==> config.mk <==
export PLATFORM = asap7
export DESIGN_NAME = if_fetch_unit
export DESIGN_NICKNAME = d
export VERILOG_FILES = /design/src/rtl/if_fetch_unit_pkg.sv /design/src/rtl/fetch_skid_buf.sv /design/src/rtl/if_fetch_unit.sv
export SDC_FILE = /design/constraint.sdc
export NUM_CORES = 1
export LEC_CHECK = 0
export BUFFER_PORTS_ARGS = -buffer_cell BUFx2_ASAP7_75t_R
export CAP_MARGIN = 0
export CORE_MARGIN = 1
export CORE_UTILIZATION = 52
export CORNER = BC
export CTS_CLUSTER_DIAMETER = 40
export DETAILED_ROUTE_END_ITERATION = 6
export HOLD_SLACK_MARGIN = 12.0
export PLACE_DENSITY = 0.78
export SKIP_LAST_GASP = 1
export SYNTH_ARGS = -nofsm -noshare
export SYNTH_HDL_FRONTEND = slang
export SYNTH_SLANG_ARGS = --single-unit
==> constraint.sdc <==
# times in ps, capacitances in fF
create_clock -name clk -period 230 [get_ports clk]
set_clock_uncertainty 10 [all_clocks]
set_input_delay 46 -clock clk [delete_from_list [all_inputs] [get_ports clk]]
set_output_delay 46 -clock clk [all_outputs]
set_load 2 [all_outputs]
==> src/rtl/if_fetch_unit_pkg.sv <==
// rtl/if_fetch_unit_pkg.sv - shared fetch-stage state encoding, constants and helpers
package if_fetch_unit_pkg;

  // Fetch FSM: issuing requests, parked with a full buffer+skid, or draining a
  // request that a redirect made stale.
  typedef enum logic [1:0] {
    FETCH_REQ   = 2'd0,
    FETCH_HOLD  = 2'd1,
    FETCH_DRAIN = 2'd2
  } fetch_state_t;

  localparam logic [31:0] NOP_INSTR        = 32'h0000_0000;
  localparam logic [31:0] PC_STEP          = 32'd4;
  localparam logic [31:0] DEFAULT_RESET_PC = 32'h0000_0000;

  // Instruction addresses are word addresses; the low two bits carry no meaning.
  function automatic logic [31:0] word_align(input logic [31:0] addr);
    return addr & 32'hFFFF_FFFC;
  endfunction

  // Sequential successor, wrapping modulo 2^32.
  function automatic logic [31:0] pc_plus_step(input logic [31:0] pc);
    return pc + PC_STEP;
  endfunction

endpackage

==> src/rtl/fetch_skid_buf.sv <==
// rtl/fetch_skid_buf.sv - one-entry output buffer plus one-entry skid register
module fetch_skid_buf
  import if_fetch_unit_pkg::*;
(
  input  logic        i_clk,
  input  logic        i_resetn,
  input  logic        i_clear,       // empty the output buffer
  input  logic        i_load,        // buffer <- incoming word
  input  logic        i_promote,     // buffer <- skid word
  input  logic        i_skid_load,   // skid <- incoming word
  input  logic        i_skid_clear,  // discard the skid word
  input  logic [31:0] i_instr,
  input  logic [31:0] i_pc4,
  output logic        o_valid,
  output logic [31:0] o_instr,
  output logic [31:0] o_pc4
);

  logic        r_buf_valid;
  logic [31:0] r_buf_instr;
  logic [31:0] r_buf_pc4;
  logic [31:0] r_skid_instr;
  logic [31:0] r_skid_pc4;

  // Output buffer: clear wins so a redirect can never leave a stale word visible.
  always_ff @(posedge i_clk) begin
    if (!i_resetn) begin
      r_buf_valid <= 1'b0;
      r_buf_instr <= NOP_INSTR;
      r_buf_pc4   <= 32'h0;
    end else if (i_clear) begin
      r_buf_valid <= 1'b0;
    end else if (i_load) begin
      r_buf_valid <= 1'b1;
      r_buf_instr <= i_instr;
      r_buf_pc4   <= i_pc4;
    end else if (i_promote) begin
      r_buf_valid <= 1'b1;
      r_buf_instr <= r_skid_instr;
      r_buf_pc4   <= r_skid_pc4;
    end
  end

  // Skid register: catches the word that completes while the buffer is stalled.
  always_ff @(posedge i_clk) begin
    if (!i_resetn) begin
      r_skid_instr <= NOP_INSTR;
      r_skid_pc4   <= 32'h0;
    end else if (i_skid_clear) begin
      r_skid_instr <= NOP_INSTR;
      r_skid_pc4   <= 32'h0;
    end else if (i_skid_load) begin
      r_skid_instr <= i_instr;
      r_skid_pc4   <= i_pc4;
    end
  end

  assign o_valid = r_buf_valid;
  assign o_instr = r_buf_valid ? r_buf_instr : NOP_INSTR;
  assign o_pc4   = r_buf_valid ? r_buf_pc4 : 32'h0;

endmodule

==> src/rtl/if_fetch_unit.sv <==
// rtl/if_fetch_unit.sv - instruction fetch stage: PC, imem handshake, stall and redirect
module if_fetch_unit
  import if_fetch_unit_pkg::*;
#(
  parameter logic [31:0] RESET_PC = DEFAULT_RESET_PC
) (
  input  logic        clk,
  input  logic        reset,
  input  logic        keep,
  input  logic        redirect,
  input  logic [31:0] redirect_pc,
  output logic        imem_req,
  output logic [31:0] imem_addr,
  input  logic        imem_ready,
  input  logic [31:0] imem_rdata,
  output logic [31:0] fetch_instruction,
  output logic [31:0] IF_PCjia4,
  output logic        fetch_valid
);

  localparam logic [31:0] RESET_PC_ALIGNED = word_align(RESET_PC);

  fetch_state_t r_state;
  logic [31:0]  r_pc;
  logic [31:0]  r_pending_pc;

  logic        w_buf_valid;
  logic [31:0] w_buf_instr;
  logic [31:0] w_buf_pc4;
  logic        w_free;
  logic [31:0] w_target;
  logic [31:0] w_pc4;
  logic        w_buf_clear;
  logic        w_buf_load;
  logic        w_buf_promote;
  logic        w_skid_load;
  logic        w_skid_clear;

  // The buffer can take a new word when it is empty or IF/ID consumes it this edge.
  assign w_free   = !w_buf_valid || !keep;
  assign w_target = word_align(redirect_pc);
  assign w_pc4    = pc_plus_step(r_pc);

  // Buffer/skid steering; a redirect flushes both regardless of keep.
  always_comb begin
    w_buf_clear   = 1'b0;
    w_buf_load    = 1'b0;
    w_buf_promote = 1'b0;
    w_skid_load   = 1'b0;
    w_skid_clear  = 1'b0;
    if (redirect) begin
      w_buf_clear  = 1'b1;
      w_skid_clear = 1'b1;
    end else begin
      case (r_state)
        FETCH_REQ: begin
          if (imem_ready && w_free) begin
            w_buf_load = 1'b1;
          end else if (imem_ready) begin
            w_skid_load = 1'b1;
          end else if (w_free) begin
            w_buf_clear = 1'b1;
          end
        end
        FETCH_HOLD: begin
          if (!keep) begin
            w_buf_promote = 1'b1;
          end
        end
        FETCH_DRAIN: begin
          w_buf_clear = 1'b1;
        end
        default: begin
          w_buf_clear = 1'b1;
        end
      endcase
    end
  end

  // Fetch FSM and PC: reset > redirect > normal sequencing.
  always_ff @(posedge clk) begin
    if (!reset) begin
      r_state      <= FETCH_REQ;
      r_pc         <= RESET_PC_ALIGNED;
      r_pending_pc <= RESET_PC_ALIGNED;
    end else if (redirect) begin
      case (r_state)
        FETCH_REQ: begin
          if (imem_ready) begin
            r_pc    <= w_target;
            r_state <= FETCH_REQ;
          end else begin
            // Request already on the bus: keep its address until it completes.
            r_pending_pc <= w_target;
            r_state      <= FETCH_DRAIN;
          end
        end
        FETCH_HOLD: begin
          r_pc    <= w_target;
          r_state <= FETCH_REQ;
        end
        FETCH_DRAIN: begin
          if (imem_ready) begin
            r_pc    <= w_target;
            r_state <= FETCH_REQ;
          end else begin
            r_pending_pc <= w_target;
          end
        end
        default: begin
          r_pc    <= w_target;
          r_state <= FETCH_REQ;
        end
      endcase
    end else begin
      case (r_state)
        FETCH_REQ: begin
          if (imem_ready) begin
            r_pc <= w_pc4;
            if (!w_free) begin
              r_state <= FETCH_HOLD;
            end
          end
        end
        FETCH_HOLD: begin
          if (!keep) begin
            r_state <= FETCH_REQ;
          end
        end
        FETCH_DRAIN: begin
          if (imem_ready) begin
            r_pc    <= r_pending_pc;
            r_state <= FETCH_REQ;
          end
        end
        default: begin
          r_state <= FETCH_REQ;
        end
      endcase
    end
  end

  fetch_skid_buf u_skid_buf (
    .i_clk        (clk),
    .i_resetn     (reset),
    .i_clear      (w_buf_clear),
    .i_load       (w_buf_load),
    .i_promote    (w_buf_promote),
    .i_skid_load  (w_skid_load),
    .i_skid_clear (w_skid_clear),
    .i_instr      (imem_rdata),
    .i_pc4        (w_pc4),
    .o_valid      (w_buf_valid),
    .o_instr      (w_buf_instr),
    .o_pc4        (w_buf_pc4)
  );

  // Reset also resets imem, so the request is simply dropped while reset is low.
  assign imem_req          = reset && (r_state != FETCH_HOLD);
  assign imem_addr         = r_pc;
  assign fetch_valid       = reset && w_buf_valid;
  assign fetch_instruction = fetch_valid ? w_buf_instr : NOP_INSTR;
  assign IF_PCjia4         = fetch_valid ? w_buf_pc4 : 32'h0;

endmodule

==> asap7_excerpts/config.mk <==
# From asap7/config.mk (excerpt)
# A value set with ?= is a default, which the design's own settings replace.
export DONT_USE_CELLS          = *x1p*_ASAP7* *xp*_ASAP7*
export DONT_USE_CELLS          += SDF* ICG*
export PLACE_DENSITY ?= 0.60
export MIN_ROUTING_LAYER       ?= M2
export MIN_CLK_ROUTING_LAYER   ?= M4
export MAX_ROUTING_LAYER       ?= M7
==> asap7_excerpts/tech.lef <==
# From asap7/lef/asap7_tech_1x_201209.lef (excerpt)
LAYER M1
  TYPE ROUTING ;
  DIRECTION VERTICAL ;
  PITCH 0.036 ;
  WIDTH 0.018 ;
END M1
LAYER M2
  TYPE ROUTING ;
  DIRECTION HORIZONTAL ;
  WIDTH 0.018 ;
  PITCH 0.045 0.036 ;
END M2
LAYER M3
  TYPE ROUTING ;
  DIRECTION VERTICAL ;
  PITCH 0.036 ;
  WIDTH 0.018 ;
END M3
LAYER M4
  TYPE ROUTING ;
  DIRECTION HORIZONTAL ;
  PITCH 0.048 ;
  WIDTH 0.024 ;
END M4
LAYER M5
  TYPE ROUTING ;
  DIRECTION VERTICAL ;
  PITCH 0.048 ;
  WIDTH 0.024 ;
END M5
LAYER M6
  TYPE ROUTING ;
  DIRECTION HORIZONTAL ;
  PITCH 0.064 ;
  WIDTH 0.032 ;
END M6
LAYER M7
  TYPE ROUTING ;
  DIRECTION VERTICAL ;
  PITCH 0.064 ;
  WIDTH 0.032 ;
  TYPE ROUTING ;
  DIRECTION VERTICAL ;
END M7
# From asap7/lef/asap7sc7p5t_28_R_1x_220121a.lef (excerpt)
SITE asap7sc7p5t
  CLASS CORE ;
  SIZE 0.054 BY 0.270 ;
END asap7sc7p5t
==> asap7_excerpts/setRC.tcl <==
# From asap7/setRC.tcl (excerpt)
# Resistance in kohm and capacitance in fF, per um of wire. Final timing uses extracted values instead.
set_layer_rc -layer M2 -resistance 4.62311E-02 -capacitance 1.84542E-01
set_layer_rc -layer M3 -resistance 3.63251E-02 -capacitance 1.53955E-01
set_layer_rc -layer M4 -resistance 2.03083E-02 -capacitance 1.89434E-01
set_layer_rc -layer M5 -resistance 1.93005E-02 -capacitance 1.71593E-01
set_layer_rc -layer M6 -resistance 1.18619E-02 -capacitance 1.76146E-01
set_layer_rc -layer M7 -resistance 1.25311E-02 -capacitance 1.47030E-01
set_wire_rc -signal -resistance 3.23151E-02 -capacitance 1.73323E-01
set_wire_rc -clock -resistance 5.13971E-02 -capacitance 1.44549E-01
==> asap7_excerpts/cells.lib <==
/* An excerpt, not the whole library; the values are those that the flow read. It holds, for a
   selection of cell families, the type with the most total area after synthesis of run 1. Some
   cells of the worst setup path after synthesis of run 1 are included. Delay tables are given for
   some arcs of that path. Further tables are examples, with their first few index points only.
   Units and nominal conditions, the same in each file, are given once. Everything else is left out.
   */
/* asap7/lib/NLDM/asap7sc7p5t_AO_RVT_FF_nldm_211120.lib.gz */
library (asap7sc7p5t_AO_RVT_FF_nldm_211120) {
  delay_model : table_lookup;
  capacitive_load_unit (1,ff);
  leakage_power_unit : "1pW";
  time_unit : "1ps";
  voltage_unit : "1V";
  nom_temperature : 0;
  nom_voltage : 0.77;
  operating_conditions (PVT_0P77V_0C) {
    process : 1;
    temperature : 0;
    voltage : 0.77;
  }
  cell (AO21x1_ASAP7_75t_R) {
    area : 0.08748;
    leakage_power () {
      value : 82.0151;
    }
    pin (Y) {
      direction : output;
      function : "(A1 * A2) + (B)";
    }
    pin (A1) {
      direction : input;
      capacitance : 0.620008;
    }
    pin (A2) {
      direction : input;
      capacitance : 0.634173;
    }
    pin (B) {
      direction : input;
      capacitance : 0.634463;
    }
  }
}
/* asap7/lib/NLDM/asap7sc7p5t_INVBUF_RVT_FF_nldm_220122.lib.gz */
library (asap7sc7p5t_INVBUF_RVT_FF_nldm_211120) {
  cell (BUFx2_ASAP7_75t_R) {
    area : 0.0729;
    leakage_power () {
      value : 86.9786;
    }
    pin (Y) {
      direction : output;
      function : "A";
    }
    pin (A) {
      direction : input;
      capacitance : 0.577042;
    }
  }
}
/* asap7/lib/NLDM/asap7sc7p5t_OA_RVT_FF_nldm_211120.lib.gz */
library (asap7sc7p5t_OA_RVT_FF_nldm_211120) {
  cell (OA211x2_ASAP7_75t_R) {
    area : 0.11664;
    leakage_power () {
      value : 109.87;
    }
    pin (Y) {
      direction : output;
      function : "(A1 * B * C) + (A2 * B * C)";
    }
    pin (A1) {
      direction : input;
      capacitance : 0.541166;
    }
    pin (A2) {
      direction : input;
      capacitance : 0.570419;
    }
    pin (B) {
      direction : input;
      capacitance : 0.437017;
    }
    pin (C) {
      direction : input;
      capacitance : 0.447261;
    }
  }
}
/* asap7/lib/NLDM/asap7sc7p5t_SIMPLE_RVT_FF_nldm_211120.lib.gz */
library (asap7sc7p5t_SIMPLE_RVT_FF_nldm_250407) {
  lu_table_template (delay_template_7x7) {
    variable_1 : input_net_transition;
    variable_2 : total_output_net_capacitance;
  }
  cell (NAND2x1_ASAP7_75t_R) {
    area : 0.08748;
    cell_leakage_power : 73.0228;
    leakage_power () {
      value : 73.0228;
    }
    pin (Y) {
      direction : output;
      function : "(!A) + (!B)";
      timing () {
        related_pin : "A";
        timing_sense : negative_unate;
        timing_type : combinational;
        cell_rise (delay_template_7x7) {
          index_1 ("5, 10, 20, 40, 80, 160, 320");
          index_2 ("0.72, 1.44, 2.88, 5.76, 11.52, 23.04, 46.08");
          values ( \
            "7.75494, 9.7572, 13.6493, 21.2951, 36.4812, 66.7706, 127.311", \
            "9.39398, 11.4082, 15.3268, 23.0008, 38.2052, 68.507, 129.047", \
            "12.2943, 14.6909, 18.764, 26.4519, 41.6977, 72.0438, 132.584", \
            "16.4925, 19.5726, 24.8797, 33.49, 48.736, 79.0879, 139.679", \
            "22.6271, 26.6672, 33.6571, 44.9163, 62.784, 93.2773, 153.858", \
            "31.9254, 37.2873, 46.4897, 61.2265, 84.8613, 121.191, 182.38", \
            "47.13, 54.009, 65.6682, 85.2453, 116.418, 164.373, 238.201" \
          );
        }
      }
    }
    pin (A) {
      direction : input;
      capacitance : 1.07898;
    }
    pin (B) {
      direction : input;
      capacitance : 1.08055;
    }
  }
  cell (OR3x2_ASAP7_75t_R) {
    area : 0.10206;
    pin (Y) {
      direction : output;
      function : "(A) + (B) + (C)";
      timing () {
        related_pin : "B";
        timing_sense : positive_unate;
        timing_type : combinational;
        cell_fall (delay_template_7x7) {
          index_1 ("5, 10, 20, 40, 80, 160, 320");
          index_2 ("1.44, 2.88, 5.76, 11.52, 23.04, 46.08, 92.16");
          values ( \
            "23.9023, 26.8267, 31.5432, 39.4717, 53.6361, 80.7003, 134.334", \
            "24.965, 27.8852, 32.607, 40.5387, 54.7085, 81.7863, 135.418", \
            "27.2098, 30.1221, 34.8466, 42.7785, 56.9524, 84.0419, 137.67", \
            "31.377, 34.3458, 39.1263, 47.0778, 61.2802, 88.3873, 141.991", \
            "37.87, 40.9262, 45.8467, 53.9963, 68.4202, 95.6369, 149.232", \
            "48.1023, 51.3454, 56.4928, 64.7899, 79.3269, 106.657, 160.408", \
            "64.4479, 68.0027, 73.5497, 82.2485, 97.0238, 124.364, 178.1" \
          );
        }
      }
    }
    pin (A) {
      direction : input;
      capacitance : 0.654571;
    }
    pin (B) {
      direction : input;
      capacitance : 0.613134;
    }
    pin (C) {
      direction : input;
      capacitance : 0.643408;
    }
  }
}
/* asap7/lib/NLDM/asap7sc7p5t_SEQ_RVT_FF_nldm_220123.lib */
library (asap7sc7p5t_SEQ_RVT_FF_nldm_220123) {
  power_lut_template (passive_power_template_7x1) {
    variable_1 : input_transition_time;
  }
  cell (DFFHQNx1_ASAP7_75t_R) {
    area : 0.2916;
    leakage_power () {
      value : 150.698;
    }
    pin (QN) {
      direction : output;
      function : "IQN";
    }
    pin (CLK) {
      direction : input;
      capacitance : 0.52201;
      internal_power () {
        when : "(!D * !QN)";
        fall_power (passive_power_template_7x1) {
          index_1 ("5, 10, 20");
          values ( \
            "0.729938, 0.724046, 0.718802" \
          );
        }
      }
    }
    pin (D) {
      direction : input;
      capacitance : 0.62135;
    }
    ff (IQN,IQNN) {
      clocked_on : "CLK";
      next_state : "!D";
    }
  }
}
# Yosys cells after proc, flatten, opt, wreduce, memory -nomap -nowiden
# Cells that the tools add are included.
# op_classes
addsub,1
eq_ne,8
mux,40
bitwise,3
n_reduce_logical,16
# op_table
cell,count
32-bit 2-to-1 mux,13
32-bit one-hot mux with 2 select lines,1
"32-bit by 3-bit adder with 32-bit output, second input constant",1
1-bit 2-to-1 mux,17
2-bit 2-to-1 mux,6
"3-bit inequality test, second input constant",4
2-bit one-hot mux with 3 select lines,1
3-bit AND reduction,2
2-bit OR reduction,3
2-bit one-hot mux with 2 select lines,1
4-bit AND reduction,1
1-bit logical AND,3
"3-bit by 2-bit inequality test with 1-bit output, second input constant",1
1-bit inverter,3
3-bit nonzero test,1
"2-bit by 1-bit == test with 1-bit output, second input constant",1
"2-bit == test, second input constant",1
1-bit zero test,2
2-bit zero test,1
"2-bit by 1-bit inequality test with 1-bit output, second input constant",1
1-bit one-hot mux with 2 select lines,1
2-bit AND reduction,1
2-bit nonzero test,1
1-bit logical OR,1
# word_totals
register_bits,193
out_inout_bits,98
elab_cells,76

# Longest topological paths before layout
# Gate-level depths: netlist of run 1.
# logic_depth
depth_word,9
mapped_depth,8
ltp_nobuf,6

# Modules after synthesis
# From an unflattened synthesis of run 1, not the netlist that was laid out.
# hier_totals
hier_cells,1223
area_unflattened_um2,151.093
# by_module_without_submodules
mod,n_inst,cells_per_inst,area_each_um2
fetch_skid_buf,1,649,84.025
if_fetch_unit,1,574,67.068

# Worst setup path before layout of run 1
# OpenSTA, ideal clock, no wires.
# synth_timing
path_type,register -> register
startpoint,reg r_pc[2] (netlist: imem_addr[2])
endpoint,reg r_pc[22] (netlist: imem_addr[22])
arrival_ps,218.3
slack_ps,-13.6
path_stages_with_launch,9
period_less_slack_ps,243.6
cell_sequence,DFFHQNx1 -> BUFx6f -> OR5x2 -> OR3x2 -> BUFx6f -> OR3x1 -> AO221x1 -> NAND2x1 -> AO32x2
# synth_via
elab_chain_cells,4
# synth_rtl
item,line,rtl
start: declaration,if_fetch_unit.sv:24,logic [31:0] r_pc;
start signal: assignment,if_fetch_unit.sv:90,r_pc <= w_target;
start signal: assignment,if_fetch_unit.sv:99,r_pc <= w_target;
start signal: assignment,if_fetch_unit.sv:104,r_pc <= w_target;
32-bit by 3-bit adder with 32-bit output,if_fetch_unit_pkg.sv:23,return pc + PC_STEP;
32-bit 2-to-1 mux,if_fetch_unit.sv:118,if (imem_ready) begin
32-bit one-hot mux with 2 select lines,if_fetch_unit.sv:116,case (r_state)
32-bit 2-to-1 mux,if_fetch_unit.sv:86,end else if (redirect) begin
# Every way passes these cells. The select of a mux whose other input is x is not followed.
# A chain may end at the register's enable or synchronous reset.

# Worst setup path after layout of run 1
# layout_timing
startpoint,reg u_skid_buf.r_buf_valid (netlist: u_skid_buf.o_valid)
endpoint,out IF_PCjia4[27]
# layout_via
elab_chain_cells,2
# layout_rtl
item,line,rtl
start: declaration,fetch_skid_buf.sv:19,logic r_buf_valid;
start signal: assignment,fetch_skid_buf.sv:28,r_buf_valid <= 1'b0;
start signal: assignment,fetch_skid_buf.sv:32,r_buf_valid <= 1'b0;
start signal: assignment,fetch_skid_buf.sv:34,r_buf_valid <= 1'b1;
32-bit 2-to-1 mux / 1-bit logical AND (equally long branches),"fetch_skid_buf.sv:60, if_fetch_unit.sv:161",
32-bit 2-to-1 mux (*),if_fetch_unit.sv:163,assign IF_PCjia4 = fetch_valid ? w_buf_pc4 : 32'h0;
end: declaration,if_fetch_unit.sv:17,"output logic [31:0] IF_PCjia4,"
# Mark *: on every way between the ends. The rest lies on a longest branch, timed or not.

# Use of the excerpt's cells after synthesis of run 1
# synth_cells_by_type
cell,count,total_area_um2
DFFHQNx1,187,54.529
OA211x2,160,18.662
NAND2x1,165,14.434
BUFx2,100,7.290
AO21x1,83,7.261
OR3x2,2,0.204
other types (28),450,39.381
all cells,1147,141.761

# Slew, load and delay along the worst setup path after synthesis of run 1
# OpenSTA, ideal clock, no wires.
# synth_path_start
path_type,register -> register
launch_clk_at_ps,0.0
# synth_arcs
cell,pins,edges,input_transition_ps,fanout,load_cap_fF,arc_delay_ps,out_arrival_ps
DFFHQNx1,CLK to QN,rise to fall,0.0,1,1.33,33.7,33.7
BUFx6f,A to Y,fall to fall,16.7,9,7.31,17.8,51.5
OR5x2,A to Y,fall to fall,9.8,6,4.50,39.9,91.4
OR3x2,B to Y,fall to fall,22.3,5,3.79,32.1,123.6
BUFx6f,A to Y,fall to fall,16.5,10,10.32,19.2,142.7
OR3x1,B to Y,fall to fall,12.4,2,1.67,24.0,166.8
AO221x1,B1 to Y,fall to fall,13.3,1,1.05,22.2,189.0
NAND2x1,A to Y,fall to rise,10.6,1,0.49,8.9,197.9
AO32x2,B1 to Y,rise to rise,9.1,1,0.62,20.4,218.3
# synth_path_end
arrival_ps,218.3
required_time_ps,204.7
slack_ps,-13.6

==> metrics.txt, run 1 <==
CTS root buf BUFx4; DP HPWL around 2.2 mm; Cells after DPL 1,419; vias in the first global route 10,500; main area contributors after synthesis DFFHQNx1, OA211x2, NAND2x1, BUFx2, AO21x1; Required @ worst endpoint approximately 170 ps; GRT overflow 0; Most used DFF post-synth DFFHQNx1; Fin. Hold Viols 0; cell leakage power 0.127 uW; Async S/R FF share, synth 0%; vias per cell 7.29; startpoint type of the worst setup path flip-flop; worst path cell trace INVx2 > BUFx6f > BUFx12f > AND3x1 > BUFx3; Max H-tree Level 4; sequential power share 43.1%; initial detailed-routing violation count 312; Vias 11,600; Pwr per Cell Area 17,000 nW/um^2; status finished, violations left; initial core utilization 53.1%; max incr delay on CP approximately 38 ps; R2R depth 6; unrepaired setup endpoints after global routing true; Core Rows 60; worst-skew pair later-pin latency around 65 ps; Tmin final 237 ps; Comb power frac between 15 and 20%; crit share post-route 103%; Synth cell types 34; Syn Area/Cell 0.124 sq um; die width 18.5 microns; Mapped Area about 140 sq um; peak supply drop 0.00721 V; total wire length 3.18 mm; Clock Power Share 41.3%; Overall Global Routing Usage roughly 11%; worst slew pin tran just over 80 ps; total iterations of the first detailed-routing run 4; max-cap violations 0; Worst Setup End Kind output port; Worst R2R Start imem_addr[6]; final setup fails 61; XOR/XNOR share of the synthesized area about 2.1%; Worst slew margin 74.6%; CP max stage cell DFFHQNx1; CTS tree built; Buffers on Ports 160; yosys warns 1; Sink Count 187; Worst Hold Class in -> reg; CP Class reg -> out; total CTS buffers 17; diode count 0; Adder-Cell Fraction of Synth Area 0%; FF-to-FF End u_skid_buf.r_buf_pc4[30]; Slew Limit Fails 0; flop2flop setup slack -4 ps; HP Start imem_rdata[11]; clock-pin slew on the worst setup and hold paths roughly 19 ps; P&R area growth vs syn 26.1%; io pins approximately 170; WHS Path Cells 4; switch share 26.1%; drt wl/cell 1.99 microns; simple-gate share of the synthesized area 25.2%; Max FO, Critical Path 10; DRT antenna net count 0; DR DRC count 0; global-route wire length before repair 5.06 mm; Min-Delay Endpoint u_skid_buf.r_skid_instr[11]; die span in y 18.5 microns; P_int 2250 uW; GP Congestion 0.553; main combinational cell family by area after synthesis compound AO/OA/AOI/OAI gates; fraction of layout cells with a size suffix above 1 between 40% and 50%; Synth area leader DFFHQNx1; die area 343 sq um; Worst EP arrival 181 ps; Clock Path Buffers 2; core area 267 sq um; failing checks setup timing; Final nets 1,529; synthesized instance count 1,147; switching power 796 uW; #FFs+latches synth between 150 and 200; Compound-Gate Fraction of Synth Area between 20% and 30%; Fmax about 4200 MHz; Yosys top cell area share 38.5%; Final WS setup -6.67 ps; pre-CTS WS -4.73 ps; sequential element share of the synthesized area 38.5%; largest net degree at the start of global routing 40; fin cells approximately 1,600
layout by cell type (no fill, tap or decap), types with 2 or more instances in the layout:
cell and instances:
AND2x2 73, AND3x1 70, AND4x1 8, AO21x1 83, AO221x1 2, AO22x1 4, AO32x1 17, AOI21x1 5
BUFx10 17, BUFx12f 2, BUFx2 264, BUFx24 4, BUFx3 90, BUFx6f 35, CKINVDCx6p67 3, DFFHQNx1 187
INVx1 102, INVx6 3, NAND2x1 164, NOR2x1 25, OA211x2 160, OA21x2 35, OAI21x1 19, OAI22x1 6
OR2x2 14, OR3x1 26, OR3x2 4, OR4x1 9, TIELOx1 4, XNOR2x1 4, XNOR2x2 13
power groups by stage:
stage	clock network [uW]	registers [uW]	logic, uW
final	1260	1310	475
after global routing	1290	1310	495
after CTS	1260	1310	470
after detailed placement	0	1350	413
after global placement	0	1350	410
after floorplan	0	1360	301
worst max path at each step:
| stage | endpoint | startpoint | cells after the start | slack (ps) |
|---|---|---|---|---|
| global route | IF_PCjia4[29] | u_skid_buf.o_valid | 6 | -14 |
| global placement | imem_addr[18] | imem_addr[6] | 7 | -5 |
| detailed placement | imem_addr[18] | imem_addr[6] | 7 | -5 |
| floorplan | imem_addr[22] | imem_addr[2] | 8 | -13 |
| finish | IF_PCjia4[27] | u_skid_buf.o_valid | 5 | -7 |
| CTS | IF_PCjia4[29] | u_skid_buf.o_valid | 6 | -9 |
synth_stat cells, drive strengths merged (4+ instances only):
library cell / instances
AND4: 8
OR3: 31
NAND2: 165
XNOR2: 17
AO22: 4
INV: 103
OR4: 9
DFFHQN: 187
AO21: 83
AOI21: 5
OR2: 15
OA21: 35
NOR2: 26
AND3: 71
OA211: 160
OAI22: 6
OAI21: 19
AO32: 18
AND2: 74
BUF: 102
worst max-delay path: cells and delay by family (launching register included):
family	cells	cell delay, ps
buf+inv	4	59
flops	1	38
simple gates	1	18
registers in the layout, summed over array words and instances, names as in the netlist:
name                     flops
imem_addr                   30
r_pending_pc                30
r_state                      2
u_skid_buf.o_valid           1
u_skid_buf.r_buf_instr      32
u_skid_buf.r_buf_pc4        30
u_skid_buf.r_skid_instr     32
u_skid_buf.r_skid_pc4       30
logic make-up (layout without fill, tap and decap cells):
kind of cell              after synthesis  count (layout)
other                                   1               4
and+or+nand+nor                       402             402
DFF                                   187             187
buffers and inverters                 205             528
xor gates and xnor gates               18              18
AOI/OAI and AO/OA                     334             334
area by class of cell:
| class | instances | area [sq um] |
|---|---|---|
| clock buffers | 22 | 5.35 |
| clock inverters | 10 | 2.25 |
| fillers | 1322 | 88.0 |
| inverters | 103 | 4.52 |
| multi-input cells | 754 | 75.4 |
| flip-flops and latches | 187 | 54.5 |
| well taps | 120 | 3.50 |
| tie cells | 4 | 0.175 |
| repair buffers | 393 | 33.1 |
what timing repair did:
action | CTS | global route
setup buffers | 5 | 3
resized for setup | 42 | 9
pin swaps | 5 | 30
gates cloned | 2 | 0
hold endpoints to repair | 121 | 4
setup endpoints to repair | 69 | 83
hold buffers | 128 | 4
metal layers:
metal  global-route usage [%]  vias up  wire length [microns]
M3                       21.7      779                   1500
M2                       26.9     6168                   1210
M6                          0        0                      0
M5                       2.23        0                     83
M7                          0        -                      0
M4                       3.10      108                    386
M1                          -     4552                      -
stage by stage:
step           instance area, sq um  hold WS [ps]  TNS (ps)  utilization, %  total power [uW]
2_1_floorplan                   142          37.0     -67.2               -              1660
3_3_place_gp                    159          38.0     -9.56            59.7              1760
3_5_place_dp                    159          38.6     -12.1            59.7              1770
4_1_cts                         178          12.8      -428            66.7              3040
5_1_grt                         179          12.0      -688            67.0              3100
6_report                        179          14.4      -224            67.0              3050
Note: power is estimated with default switching activity, not from simulation.
==> inputs of run 2 (changes only) <==
==> constraint.sdc (replaced) <==
# times in ps, capacitances in fF
create_clock -name clk -period 230 [get_ports clk]
set_clock_uncertainty 10 [all_clocks]
set_input_delay 34.5 -clock clk [delete_from_list [all_inputs] [get_ports clk]]
set_output_delay 34.5 -clock clk [all_outputs]
set_load 2 [all_outputs]
==> metrics.txt, run 2 (synthesized netlist as in run 1, its figures left out) <==
Final nets 1,622 (+6.1%); status finished, violations left; Worst Hold Class in -> reg; Vias 12,100 (+4.3%); Core Rows 60 (unchanged); GP Congestion 0.549 (-0.80%); switching power 824 uW (+3.5%); Fin. Hold Viols 0 (unchanged); switch share 28.4% (+2.2 points); vias in the first global route 11,000 (+5.3%); DP HPWL 2.19 mm (-0.41%); total wire length 3.42 mm (+7.8%); Buffers on Ports 160 (unchanged); sequential power share 45.3% (+2.2 points); Largest regs u_skid_buf.r_buf_instr: 32 flops, u_skid_buf.r_skid_instr: 32 flops; M3 usage 24.1% (+2.4 points); Slew Limit Fails 0 (unchanged); Max FO, Critical Path 14 (+4); CTS root buf BUFx4; Required @ worst endpoint 186 ps (+12 ps); diode count 0 (unchanged); worst-skew pair later-pin latency 67 ps (about the same); P&R area growth vs syn 30.1%; global-route wire length before repair 5.35 mm (+5.9%); die area 343 sq um (unchanged); failing checks setup timing; M4 Usage GRT 2.93% (-0.17 points); CP max stage cell DFFHQNx1; Cells after DPL 1,397 (-1.6%); Max H-tree Level 4 (unchanged); total CTS buffers 17 (unchanged); Comb power frac 17.1% (+1.5 points); Clock Path Buffers 2 (unchanged); cell leakage power 0.130 uW (+2.5%); Tmin final 234 ps (-2.77 ps); unrepaired setup endpoints after global routing true; CTS tree built; clock-pin slew on the worst setup and hold paths 18 ps (about the same); initial core utilization 53.1% (unchanged); vias per cell 7.18 (-1.5%); Worst Setup End Kind output port; worst path cell trace INVx2 > BUFx4 > AND3x1 > BUFx2; largest net degree at the start of global routing 57 (+43%); die span in y 18.5 microns (unchanged); commonest non-fill, non-tap cell in the layout BUFx2; crit path buf inv count 3 (-1); Fill cells 1,274 (-3.6%); final setup fails 33 (-46%); worst slew pin tran 66.2 ps (-15.0 ps); Worst EP arrival 189 ps (+9 ps); total iterations of the first detailed-routing run 4 (unchanged); die width 18.5 microns (unchanged); Worst slew margin 79.3% (+4.7 points); max-cap violations 0 (unchanged); Fmax 4280 MHz (+1.2%); P_int 2080 uW (-7.6%); grt M2 use 27.6% (+0.70 points); startpoint type of the worst setup path flip-flop; io pins 167 (unchanged); max incr delay on CP 38 ps (about the same); post-layout util 69.1% (+2.1 points); GR peak layer M2; CP Class reg -> out; GRT overflow 0 (unchanged); Pwr per Cell Area 15,800 nW/um^2 (-7.6%); DRT antenna net count 0 (unchanged); Overall Global Routing Usage 11.8% (+0.74 points); Tot Pwr 2900 uW (-4.7%); commonest cells after routing, fill and taps aside BUFx2, DFFHQNx1, NAND2x1, OA211x2, INVx1; initial detailed-routing violation count 283 (-9.3%); DR DRC count 0 (unchanged); peak supply drop 0.00707 V (-1.9%); setup TNS -53.5 ps (+170 ps); fraction of layout cells with a size suffix above 1 52.7% (+2.9 points); flop2flop setup slack -1 ps (+3 ps); Final WS setup -3.90 ps (+2.77 ps); drt wl/cell 2.03 microns (+1.8%); crit share post-route 102% (-1.2 points); Clock Power Share 37.6% (-3.7 points); core area 267 sq um (unchanged); Sink Count 187 (unchanged); fin cells 1,686 (+5.8%); delay-heaviest family, CP buffers and inverters
-- run 2: per-layer routing --
layer / routed length (microns) / share of wire, %
M4: 390 / 11
M7: 3 / 0.088
M2: 1260 / 37
M5: 93 / 2.7
M3: 1680 / 49
M6: 0 / 0
-- run 2: power by group through the flow --
stage	Clock (uW)	Combinational, uW	Sequential [uW]
finish	1090	498	1310
detailed placement	0	402	1360
CTS	1090	486	1320
floorplan	0	301	1360
global route	1130	517	1320
global placement	0	399	1350
-- run 2: path summary, 6_finish.rpt --
check	start	to	depth (start not counted)
worst max-delay path	u_skid_buf.o_valid	fetch_instruction[20]	4
worst min-delay path	redirect_pc[14]	r_pending_pc[14]	5
worst max register to register	imem_addr[2]	imem_addr[25]	7
worst min register to register	u_skid_buf.r_skid_pc4[31]	u_skid_buf.r_buf_pc4[31]	2
-- run 2: worst min-delay path: stages --
cell	delay, ps
BUFx2	10
BUFx2	12
BUFx2	13
OA211x2	21
BUFx2	13
-- run 2: what timing repair did --
action	CTS	global route
setup endpoints to repair	63	87
cloned	2	1
pin swaps	1	9
hold buffers	233	6
resized for setup	30	6
setup buffers	2	13
endpoints found under the hold margin	127	7
-- run 2: area by class of cell --
class                   instances  area [sq um]  share of cell area [%]
multi-input cells             755          75.5                    40.9
flip-flops and latches        187          54.5                    29.6
repair buffers                485          39.1                    21.2
inverters                     103          4.52                    2.45
clock buffers                  18          3.81                    2.06
well taps                     120          3.50                    1.90
clock inverters                14          3.19                    1.73
tie cells                       4         0.175                  0.0949
-- run 2: through the flow --
stage | hold WS, ps | setup slack (ps) | area, sq um
floorplan | 28.6 | -13.4 | 142
global placement | 37.8 | -2.78 | 157
detailed placement | 38.5 | -4.73 | 157
CTS | 12.1 | -3.36 | 182
global route | 13.0 | -9.39 | 184
finish | 13.7 | -3.90 | 184
==> inputs of run 3 (changes only) <==
Settings changed: REMOVE_ABC_BUFFERS set to 1.
==> metrics.txt, run 3 (synthesized netlist as in run 1, its figures left out) <==
cell leakage power 0.131 uW (+0.55%); global-route wire length before repair 5.45 mm (+1.8%); initial core utilization 53.1% (unchanged); Final WS setup -7.29 ps (-3.38 ps); wire length on M2 1.26 mm (+0.16%); GRT overflow 0 (unchanged); Fill cells 1,314 (+3.1%); drt wl/cell 2.03 microns (+0.18%); DRT antenna net count 0 (unchanged); core area 267 sq um (unchanged); diode count 0 (unchanged); Fmax 4210 MHz (-1.4%); Max H-tree Level 4 (unchanged); die span in y 18.5 microns (unchanged); crit share post-route 103% (+1.5 points); Sink Count 187 (unchanged); Tot Pwr 2970 uW (+2.1%); total CTS buffers 17 (unchanged); vias per cell 7.18 (about the same); Worst Setup End Kind output port; Tmin final 237 ps (+3.38 ps); post-layout util 68.8% (-0.26 points); status finished, violations left; P&R area growth vs syn 29.6%; peak supply drop 0.00691 V (-2.2%); worst-skew pair later-pin latency 65 ps (about the same); GP Congestion 0.554 (+0.98%); final setup fails 37 (+12%); Largest regs u_skid_buf.r_buf_instr: 32 flops, u_skid_buf.r_skid_instr: 32 flops; pre-CTS WS -2.31 ps (+2.42 ps); max-cap violations 0 (unchanged); Overall Global Routing Usage 12.1% (+0.26 points); Final nets 1,623 (+0.062%); Required @ worst endpoint 186 ps (about the same); worst slew pin tran 82.3 ps (+16.1 ps); wire length on M4 350 microns (-10%); io pins 167 (unchanged); Worst EP arrival 193 ps (+3 ps); initial detailed-routing violation count 276 (-2.5%); M3 routed WL 1.73 mm (+3.2%); Fin. Hold Viols 0 (unchanged); CP Class reg -> out; Max FO, Critical Path 8 (-6); Core Rows 60 (unchanged); fraction of layout cells with a size suffix above 1 52.9% (+0.13 points); CTS root buf BUFx4; largest net degree at the start of global routing 62 (+8.8%); clock-pin slew on the worst setup and hold paths 14 ps (-3 ps); total iterations of the first detailed-routing run 4 (unchanged); setup TNS -133 ps (-79.7 ps); Pwr per Cell Area 16,100 nW/um^2 (+2.5%); commonest non-fill, non-tap cell in the layout BUFx2; Slew Limit Fails 0 (unchanged); DR DRC count 0 (unchanged); Worst slew margin 74.3% (-5.0 points); CTS tree built; commonest cells after routing, fill and taps aside BUFx2, DFFHQNx1, NAND2x1, OA211x2, INVx1; Worst Hold Class in -> reg; vias in the first global route 11,200 (+1.6%); die area 343 sq um (unchanged); die width 18.5 microns (unchanged); failing checks setup timing; unrepaired setup endpoints after global routing true; Hold WS 13.4 ps (-0.214 ps); DP HPWL 2.20 mm (about the same); top layer in use M5; Clock Path Buffers 2 (unchanged); total wire length 3.43 mm (+0.18%); Vias 12,100 (+0.033%); startpoint type of the worst setup path flip-flop; Buffers on Ports 160 (unchanged)
## run 3: path summary, 6_finish.rpt
path / start / endpoint / slack [ps] / cells after the start
max: u_skid_buf.o_valid / fetch_instruction[14] / -7 / 5
min: reset / imem_addr[5] / 13 / 3
max reg2reg: imem_addr[6] / imem_addr[18] / -5 / 8
min reg2reg: u_skid_buf.r_skid_pc4[31] / u_skid_buf.r_buf_pc4[31] / 38 / 2
## run 3: cell type report
cell class / instances / area [sq um] / share of cell area, %
Clock buffer: 24 / 5.18 / 2.82
Clock inverter: 7 / 0.948 / 0.516
Inverter: 103 / 4.53 / 2.47
Multi-Input combinational cell: 754 / 75.4 / 41.1
Sequential cell: 187 / 54.5 / 29.7
Tap cell: 120 / 3.50 / 1.91
Tie cell: 4 / 0.175 / 0.0953
Timing Repair Buffer: 487 / 39.4 / 21.4
## run 3: repair_timing
action                                 4_1_cts  5_1_grt
resized for setup                           27        9
setup buffers                                4        5
cloned                                       2        0
hold buffers                               233        0
pin swaps                                    2       20
endpoints found under the hold margin      130        0
setup endpoints to repair                   65       87
## run 3: per-stage QoR
step / cell area, sq um / instances
floorplan: 134 / 1048
global placement: 158 / 1411
detailed placement: 158 / 1411
CTS: 183 / 1681
global route: 184 / 1686
finish: 184 / 1686
## run 3: power by group
part | switching (uW) | internal (uW) | total [uW]
logic | 231 | 268 | 499
clock network | 493 | 658 | 1150
registers | 29.6 | 1290 | 1310
## run 3: layer usage
metal  GRT usage (%)  vias up
M4              2.33       98
M7                 0        -
M2              28.2     6472
M6                 0        0
M1                 -     4738
M5              2.50        0
M3              25.4      798
## run 3: worst max-delay path, stage by stage (launching register included)
cell and delay (ps):
DFFHQNx1 40, INVx3 15, BUFx16f 19, BUFx6f 15, AND3x1 18, BUFx2 16
